**src/rtl/multicycle_ctrl.sv**
```systemverilog
// multicycle_ctrl: multi-cycle RV32 sequencer.
// Each instruction steps through FETCH -> DECODE -> EXEC -> (MEM) -> WB.
// The block issues the instruction and data memory requests, drives the
// datapath enables for each state from the latched opcode, counts retired
// instructions, and traps on illegal opcodes or memory timeouts.
//
// Ports:
//   clk, rst_n            clock (rising edge), asynchronous active-low reset
//   run                   permits starting a new instruction (level)
//   opcode[6:0]           instr[6:0], latched while ir_we=1
//   zero                  ALU zero flag, used for branches in EXEC
//   imem_ready/dmem_ready memory handshake completions
//   imem_req, dmem_req    memory requests
//   ir_we, pc_we, pc_src  IR load, PC update, PC source (1 = branch target)
//   br, memreg, mr, mw,   datapath enables
//   alusrc, regwr, aluop
//   retire, instret       registered retire pulse and retired count
//   trap, trap_cause      sticky fault flag and cause (01 illegal,
//                         10 imem timeout, 11 dmem timeout)
module multicycle_ctrl #(
    parameter int CNT_W   = 16,
    parameter int TIMEOUT = 16
) (
    input  logic             clk,
    input  logic             rst_n,
    input  logic             run,
    input  logic [6:0]       opcode,
    input  logic             zero,
    input  logic             imem_ready,
    input  logic             dmem_ready,
    output logic             imem_req,
    output logic             dmem_req,
    output logic             ir_we,
    output logic             pc_we,
    output logic             pc_src,
    output logic             br,
    output logic             memreg,
    output logic             mr,
    output logic             mw,
    output logic             alusrc,
    output logic             regwr,
    output logic [1:0]       aluop,
    output logic             retire,
    output logic [CNT_W-1:0] instret,
    output logic             trap,
    output logic [1:0]       trap_cause
);

    localparam logic [2:0] S_IDLE   = 3'd0;
    localparam logic [2:0] S_FETCH  = 3'd1;
    localparam logic [2:0] S_DECODE = 3'd2;
    localparam logic [2:0] S_EXEC   = 3'd3;
    localparam logic [2:0] S_MEM    = 3'd4;
    localparam logic [2:0] S_WB     = 3'd5;
    localparam logic [2:0] S_TRAP   = 3'd6;

    localparam logic [6:0] OP_R  = 7'h33;
    localparam logic [6:0] OP_I  = 7'h13;
    localparam logic [6:0] OP_LD = 7'h03;
    localparam logic [6:0] OP_ST = 7'h23;
    localparam logic [6:0] OP_BR = 7'h63;

    localparam int          WAIT_W   = $clog2(TIMEOUT);
    localparam logic [WAIT_W-1:0] WAIT_LAST = WAIT_W'(TIMEOUT - 1);

    logic [2:0]        state_q, state_d;
    logic [6:0]        op_q, op_d;
    logic [WAIT_W-1:0] wait_q, wait_d;
    logic              retire_q, retire_d;
    logic [CNT_W-1:0]  instret_q, instret_d;
    logic              trap_q, trap_d;
    logic [1:0]        cause_q, cause_d;

    function automatic logic is_legal(input logic [6:0] op);
        case (op)
            OP_R, OP_I, OP_LD, OP_ST, OP_BR: is_legal = 1'b1;
            default:                         is_legal = 1'b0;
        endcase
    endfunction

    // Next-state, wait counter, completion and trap capture.
    always_comb begin
        state_d  = state_q;
        op_d     = op_q;
        wait_d   = {WAIT_W{1'b0}};   // cleared outside FETCH/MEM stalls
        retire_d = 1'b0;
        trap_d   = trap_q;
        cause_d  = cause_q;
        case (state_q)
            S_IDLE: begin
                if (run) state_d = S_FETCH;
                else     state_d = S_IDLE;
            end
            S_FETCH: begin
                // A ready on the last allowed cycle beats the timeout.
                if (imem_ready) begin
                    op_d    = opcode;
                    state_d = S_DECODE;
                end else if (wait_q == WAIT_LAST) begin
                    state_d = S_TRAP;
                    trap_d  = 1'b1;
                    cause_d = 2'b10;
                end else begin
                    wait_d  = wait_q + WAIT_W'(1);
                end
            end
            S_DECODE: begin
                if (is_legal(op_q)) begin
                    state_d = S_EXEC;
                end else begin
                    state_d = S_TRAP;
                    trap_d  = 1'b1;
                    cause_d = 2'b01;
                end
            end
            S_EXEC: begin
                case (op_q)
                    OP_BR: begin
                        retire_d = 1'b1;
                        state_d  = run ? S_FETCH : S_IDLE;
                    end
                    OP_LD, OP_ST: state_d = S_MEM;
                    default:      state_d = S_WB;
                endcase
            end
            S_MEM: begin
                if (dmem_ready) begin
                    if (op_q == OP_ST) begin
                        retire_d = 1'b1;
                        state_d  = run ? S_FETCH : S_IDLE;
                    end else begin
                        state_d  = S_WB;
                    end
                end else if (wait_q == WAIT_LAST) begin
                    state_d = S_TRAP;
                    trap_d  = 1'b1;
                    cause_d = 2'b11;
                end else begin
                    wait_d  = wait_q + WAIT_W'(1);
                end
            end
            S_WB: begin
                retire_d = 1'b1;
                state_d  = run ? S_FETCH : S_IDLE;
            end
            S_TRAP:  state_d = S_TRAP;
            default: state_d = S_IDLE;
        endcase
        instret_d = retire_d ? (instret_q + CNT_W'(1)) : instret_q;
    end

    // State, opcode, counters and sticky trap registers.
    always_ff @(posedge clk or negedge rst_n) begin
        if (!rst_n) begin
            state_q   <= S_IDLE;
            op_q      <= 7'h00;
            wait_q    <= {WAIT_W{1'b0}};
            retire_q  <= 1'b0;
            instret_q <= {CNT_W{1'b0}};
            trap_q    <= 1'b0;
            cause_q   <= 2'b00;
        end else begin
            state_q   <= state_d;
            op_q      <= op_d;
            wait_q    <= wait_d;
            retire_q  <= retire_d;
            instret_q <= instret_d;
            trap_q    <= trap_d;
            cause_q   <= cause_d;
        end
    end

    // Control outputs decoded from state, latched opcode and handshakes.
    always_comb begin
        imem_req = 1'b0;
        dmem_req = 1'b0;
        ir_we    = 1'b0;
        pc_we    = 1'b0;
        pc_src   = 1'b0;
        br       = 1'b0;
        memreg   = 1'b0;
        mr       = 1'b0;
        mw       = 1'b0;
        alusrc   = 1'b0;
        regwr    = 1'b0;
        aluop    = 2'b00;
        case (state_q)
            S_FETCH: begin
                imem_req = 1'b1;
                ir_we    = imem_ready;
            end
            S_EXEC: begin
                case (op_q)
                    OP_R: aluop = 2'b10;
                    OP_I: begin
                        alusrc = 1'b1;
                        aluop  = 2'b10;
                    end
                    OP_LD, OP_ST: alusrc = 1'b1;
                    OP_BR: begin
                        aluop  = 2'b01;
                        br     = 1'b1;
                        pc_src = zero;
                        pc_we  = 1'b1;
                    end
                    default: aluop = 2'b00;
                endcase
            end
            S_MEM: begin
                dmem_req = 1'b1;
                mr       = (op_q == OP_LD);
                mw       = (op_q == OP_ST);
                pc_we    = (op_q == OP_ST) && dmem_ready;
            end
            S_WB: begin
                regwr  = 1'b1;
                memreg = (op_q == OP_LD);
                pc_we  = 1'b1;
            end
            default: aluop = 2'b00;
        endcase
    end

    assign retire     = retire_q;
    assign instret    = instret_q;
    assign trap       = trap_q;
    assign trap_cause = cause_q;

endmodule
```
**config.mk**
```make
export PLATFORM = asap7
export DESIGN_NAME = multicycle_ctrl
export DESIGN_NICKNAME = d
export VERILOG_FILES = /design/src/rtl/multicycle_ctrl.sv
export SDC_FILE = /design/constraint.sdc
export NUM_CORES = 1
export LEC_CHECK = 0
export BUFFER_PORTS_ARGS = -buffer_cell BUFx2_ASAP7_75t_R
export CORE_AREA = 1 1 6.2 11.4
export CORNER = BC
export DETAILED_ROUTE_END_ITERATION = 7
export DIE_AREA = 0 0 7.2 12.4
export GPL_ROUTABILITY_DRIVEN = 0
export PLACE_DENSITY = 0.83
export REMOVE_ABC_BUFFERS = 1
export SYNTH_ARGS = -nofsm -noshare
export SYNTH_HDL_FRONTEND = slang
export SYNTH_SLANG_ARGS = --single-unit
```
**constraint.sdc**
```tcl
# times in ps, capacitances in fF
create_clock -name clk -period 227 [get_ports clk]
set_input_delay 11.35 -clock clk [delete_from_list [all_inputs] [get_ports clk]]
set_output_delay 11.35 -clock clk [all_outputs]
set_load 2 [all_outputs]
```
Yosys cells after proc, flatten, opt, wreduce, memory -nomap -nowiden:

Index checks and enable logic that the tools add are counted.

* flip-flop bits (word level): 34
* input port bits: 13
* output and inout bits: 33
* word-level logic and storage cells: 81

* add/sub/neg operators: 2
* equal/unequal tests: 17
* multiplexer cells: 44
* reduce and logical (&&, ||, !) cells: 11

Operator list (number)
* 1-bit 2-to-1 mux: 22
* 3-bit case mux with 6 select lines: 1
* 16-bit by 1-bit adder with 16-bit output (second input constant): 1
* 3-bit 2-to-1 mux: 5
* 7-bit by 6-bit equality test with 1-bit output (second input constant): 2
* 2-bit 2-to-1 mux: 6
* 4-bit 2-to-1 mux: 3
* 2-bit != test (second input constant): 5
* 3-bit equality test (second input constant): 3
* 1-bit case mux with 3 select lines: 3
* 4-bit case mux with 2 select lines: 1
* 7-bit by 2-bit equality test with 1-bit output (second input constant): 1
* 7-bit by 5-bit equality test with 1-bit output (second input constant): 1
* 7-bit equality test (second input constant): 1
* 3-bit by 2-bit equality test with 1-bit output (second input constant): 2
* 2-bit case mux with 3 select lines: 1
* 3-bit case mux with 2 select lines: 1
* 6-bit AND reduction: 1
* 2-bit OR reduction: 3
* 5-bit OR reduction: 1
* 4-bit by 1-bit adder with 4-bit output (second input constant): 1
* 4-bit equality test (second input constant): 1
* 2-bit case mux with 2 select lines: 1
* 4-bit AND reduction: 1
* 6 further kinds: 6

Longest topological paths before layout:

* word-level depth: 6
* mapped depth: 8
* mapped depth without buffers: 6

Worst setup path after synthesis:

No wires, ideal clock.

* kind: reg2reg
* from: register op_q[1]
* to: register instret_q[15], in the netlist instret[15]
* setup time: 15.3 ps
* arrival time: 199.3 ps
* data required time: 211.7 ps
* path slack: 12.4 ps
* stages on the path, launching flop included: 8
* path buffers: 1
* period minus slack after synthesis: 214.6 ps
* cell sequence: DFFASRHQNx1 NOR2x2 AND5x2 AO32x2 OAI21x1 BUFx6f OR5x1 XNOR2x1

* word-level cells in the longest chain between the ends: 4
* elaborated cells between the ends (all ways): 6
* those cells by class: eq/ne (2); mux (4)

RTL lines
* start, declared: RTL line 67 `logic [6:0] op_q, op_d;`
* start signal, assigned: RTL line 164 `op_q <= op_d;`
* 7-bit by 6-bit equality test with 1-bit output: RTL line 128 `if (op_q == OP_ST) begin`
* 1-bit 2-to-1 mux: RTL line 128
* 1-bit 2-to-1 mux: RTL line 127 `if (dmem_ready) begin`
* 1-bit case mux with 3 select lines *: RTL line 89 `case (state_q)`
* end signal, assigned: RTL line 159 `instret_q <= {CNT_W{1'b0}};`
* end signal, assigned: RTL line 167 `instret_q <= instret_d;`
* end, declared: RTL line 70 `logic [CNT_W-1:0] instret_q, instret_d;`

Every way passes the cells marked *; elsewhere a longest branch is shown, timed or not.
A chain may end at the register's enable or synchronous reset.

Worst setup path in the final report:

* from: register state_q[2]
* to: register instret_q[12], in the netlist instret[12]

* word-level cells in the longest chain between the ends: 2
* elaborated cells between the ends (all ways): 4
* those cells by class: eq/ne (3); mux (1)

RTL lines
* start, declared: RTL line 66 `logic [2:0] state_q, state_d;`
* start signal, assigned: RTL line 163 `state_q <= state_d;`
* 3-bit equality test / 3-bit by 2-bit equality test with 1-bit output (equally long branches): RTL line 89
* 1-bit case mux with 3 select lines *: RTL line 89

Marked as above.

==> results.py <==
metrics = {
    "timing": {
        "fmax_mhz": 4510,
        "period_needed_ps": 222,
        "finalSetupViolCount": 0,
        "final.period_utilization": 0.978,
        "relSlewSlack": 0.665,
        "slew_viol_final": 0,
        "grt_setup_unrepaired": "no",
        "skew_ps": 2.76,
        "worst_slew_pin_slew_ps": 107,
        "final-hold-violation-count": 0,
    },
    "flow_run": {
        "maxCapViolations": 0,
    },
    "global_route": {
        "grt_pass1_wl_um": 864,
        "grt_pass1_vias": 1937,
        "grt_util_all_layers": 0.0750,
        "grt_overflow": 0,
        "grt_max_degree": 35,
    },
    "clock_network": {
        "cts_tree": "done",
        "cts_sinks": 34,
        "cts.path.max_buffers": 2,
        "cts_root_buf": "BUFx2",
        "clk_latency_ps": 37,
        "cts_buffers": 5,
        "htreeDepth": 2,
        "path_clk_slew_ps": 23,
    },
    "critical_path": {
        "crit_arrival_ps": 246,
        "critPathRequiredTime_ps": 251,
        "path_max_fanout": 11,
        "cp-start-kind": "register",
        "critPathKind": "register to register",
        "worstSetupEndpointType": "register",
    },
    "detailed_routing": {
        "vias": 2075,
        "vias_per_cell": 5.62,
        "dr.pass1.iters": 3,
        "wl_um": 548,
        "drt-initial-drc-count": 72,
        "drcViolationCount": 0,
        "postRouteAntennaNets": 0,
        "routedWlPerCell_um": 1.49,
    },
    "synth": {
        "synthAdderAreaFrac": 0,
        "synth_comb_area_leader": "simple AND/OR/NAND/NOR gates",
        "synth_xor_area_frac": 0.0970,
        "ys_warn_count": 1,
        "synthCells": 184,
        "yosys.area_share.simple": 0.223,
        "yosysSeqAreaShare": 0.468,
        "synth-compound-area-share": 0.119,
        "yosys_register_bits": 34,
        "synth_area_um2": 27.5,
        "syn_avg_cell_area_um2": 0.150,
        "ys_types": 35,
    },
    "die": {
        "die_h_um": 12.4,
        "initial_utilization": 0.523,
        "chipWidth_um": 7.20,
        "ios": 46,
        "num_rows": 38,
        "core_um2": 52.6,
        "dieArea_um2": 89.3,
    },
    "pwr": {
        "p_per_area_nw_per_um2": 25500,
        "p_total_uw": 943,
        "irDropWorstVdd_mv": 12.3,
        "leakagePower_nw": 19.3,
    },
    "layout": {
        "drive_above_1_share": 0.427,
        "diodes": 0,
        "final_util": 0.703,
        "nNetsFinal": 306,
        "fill_cells": 274,
        "synthToLayoutAreaGrowth_pct": 34.4,
    },
    "status": {
        "status": "finished clean",
    },
    "worst_hold_path": {
        "hold_class": "primary input to async pin",
    },
    "placement": {
        "hpwl_um": 403,
        "portBuffers": 45,
    },
}
## placed cells by master (no fill, tap or decap), types with 2 or more instances in the layout
cell         netlist  routed
AO32x1             2       2
OR4x2              3       3
OAI21x1            7       7
INVx1             32      32
OR5x1              4       4
OR3x1              4       4
NAND2x1           11      11
OA21x2             6       6
TIEHIx1            1      34
OR2x4              2       2
OR4x1              4       4
AND3x1            14      14
AO21x1            10      10
OA211x2            3       3
BUFx2              4      64
OR3x2              2       2
BUFx6f             2       2
XNOR2x2            8       8
NOR2x1             2       2
DFFASRHQNx1       34      34
AND4x2             2       2
OR3x4              2       2
AND2x2             7       7
BUFx3              0      15
XNOR2x1            7       7
## per-stage QoR
stage | std cells | setup slack (ps) | cell area, um^2 | hold WS, ps | TNS, ps
2_1_floorplan | 210 | -8.31 | 28.3 | -5.55 | -17.2
3_3_place_gp | 342 | 12.3 | 34.8 | 27.7 | 0
3_5_place_dp | 342 | 8.19 | 34.8 | 27.8 | 0
4_1_cts | 365 | 2.28 | 36.6 | 0.0460 | 0
5_1_grt | 369 | 0.104 | 37.0 | 2.55 | 0
6_report | 369 | 5.06 | 37.0 | 2.01 | 0
## layout make-up
cell class / instances / area, um^2 / area share
flip-flops and latches: 34 / 12.9 / 0.348
clock inverters: 1 / 0.0729 / 0.00197
tie cells: 34 / 1.49 / 0.0402
repair buffers: 76 / 5.90 / 0.160
clock buffers: 6 / 0.539 / 0.0146
well taps: 76 / 2.22 / 0.0599
inverters: 34 / 1.81 / 0.0489
multi-input cells: 108 / 12.1 / 0.326
## cells in the mapped netlist (all sizes together)
master	count	share of area
INV	33	0.053
OR5	4	0.017
AO21	10	0.032
OA21	6	0.022
AND3	15	0.048
AOI21	1	0.0042
CKINVDC	1	0.013
OR3	8	0.030
XNOR2	15	0.091
NAND2	11	0.035
XOR2	1	0.0058
OAI21	7	0.030
OAI22	1	0.0053
OR2	2	0.0085
OA211	3	0.013
TIEHI	1	0.0016
OR4	7	0.028
AO32	3	0.013
DFFASRHQN	34	0.47
AND2	7	0.022
AND5	1	0.011
BUF	7	0.025
AND4	3	0.012
NOR2	3	0.012
## critical path: stages (launching register included)
cell         delay, ps
DFFASRHQNx1         45
BUFx6f              20
CKINVDCx10           8
AND4x1              22
AND3x2              25
OAI21x1             24
OR5x1               39
XNOR2x2             22
## power breakdown
group / switching [mW] / internal (mW) / total (mW)
clock: 0.0738 / 0.0519 / 0.126
sequential: 0.0636 / 0.277 / 0.341
combinational: 0.233 / 0.244 / 0.477
## cell families (layout without fill, tap and decap cells)
kind of cell	count (synthesis)	in the layout
AND/OR/NAND/NOR	61	61
AO/OA/AOI/OAI	31	31
buffers and inverters	41	117
XOR/XNOR	16	16
flip-flops	34	34
other	1	34
## registers in the layout, indices dropped and copies added, names as in the netlist
register and flops:
instret 16, trap_cause 2, op_q 7, wait_q 4
state_q 3, retire 1, trap 1
## final timing paths
check	start	endpoint	slack (ps)	cells after the start
min in group clk	opcode[5]	op_q[5]	5	4
max in group asynchronous	rst_n	op_q[6]	204	2
worst min-delay path	rst_n	instret[14]	2	2
worst min register to register	instret[15]	instret[15]	42	2
worst max register to register	state_q[2]	instret[12]	5	7
worst max-delay path	state_q[2]	instret[12]	5	7
## repair_timing
| action | in CTS | in global routing |
|---|---|---|
| hold buffers | 14 | 1 |
| endpoints found under the setup margin | 1 | 4 |
| setup buffers | 2 | 3 |
| resized for setup | 0 | 2 |
| hold endpoints to repair | 42 | 1 |
| pin swaps | 2 | 3 |
## layer usage
layer	track usage	wire length [um]	up-vias	share of wire
M7	0	0	-	0
M6	0	0	0	0
M5	0.0231	15	0	0.027
M4	0.0352	63	17	0.11
M3	0.163	296	119	0.54
M2	0.145	173	1158	0.32
M1	-	-	781	-
Note: power is estimated with default switching activity, not from simulation.
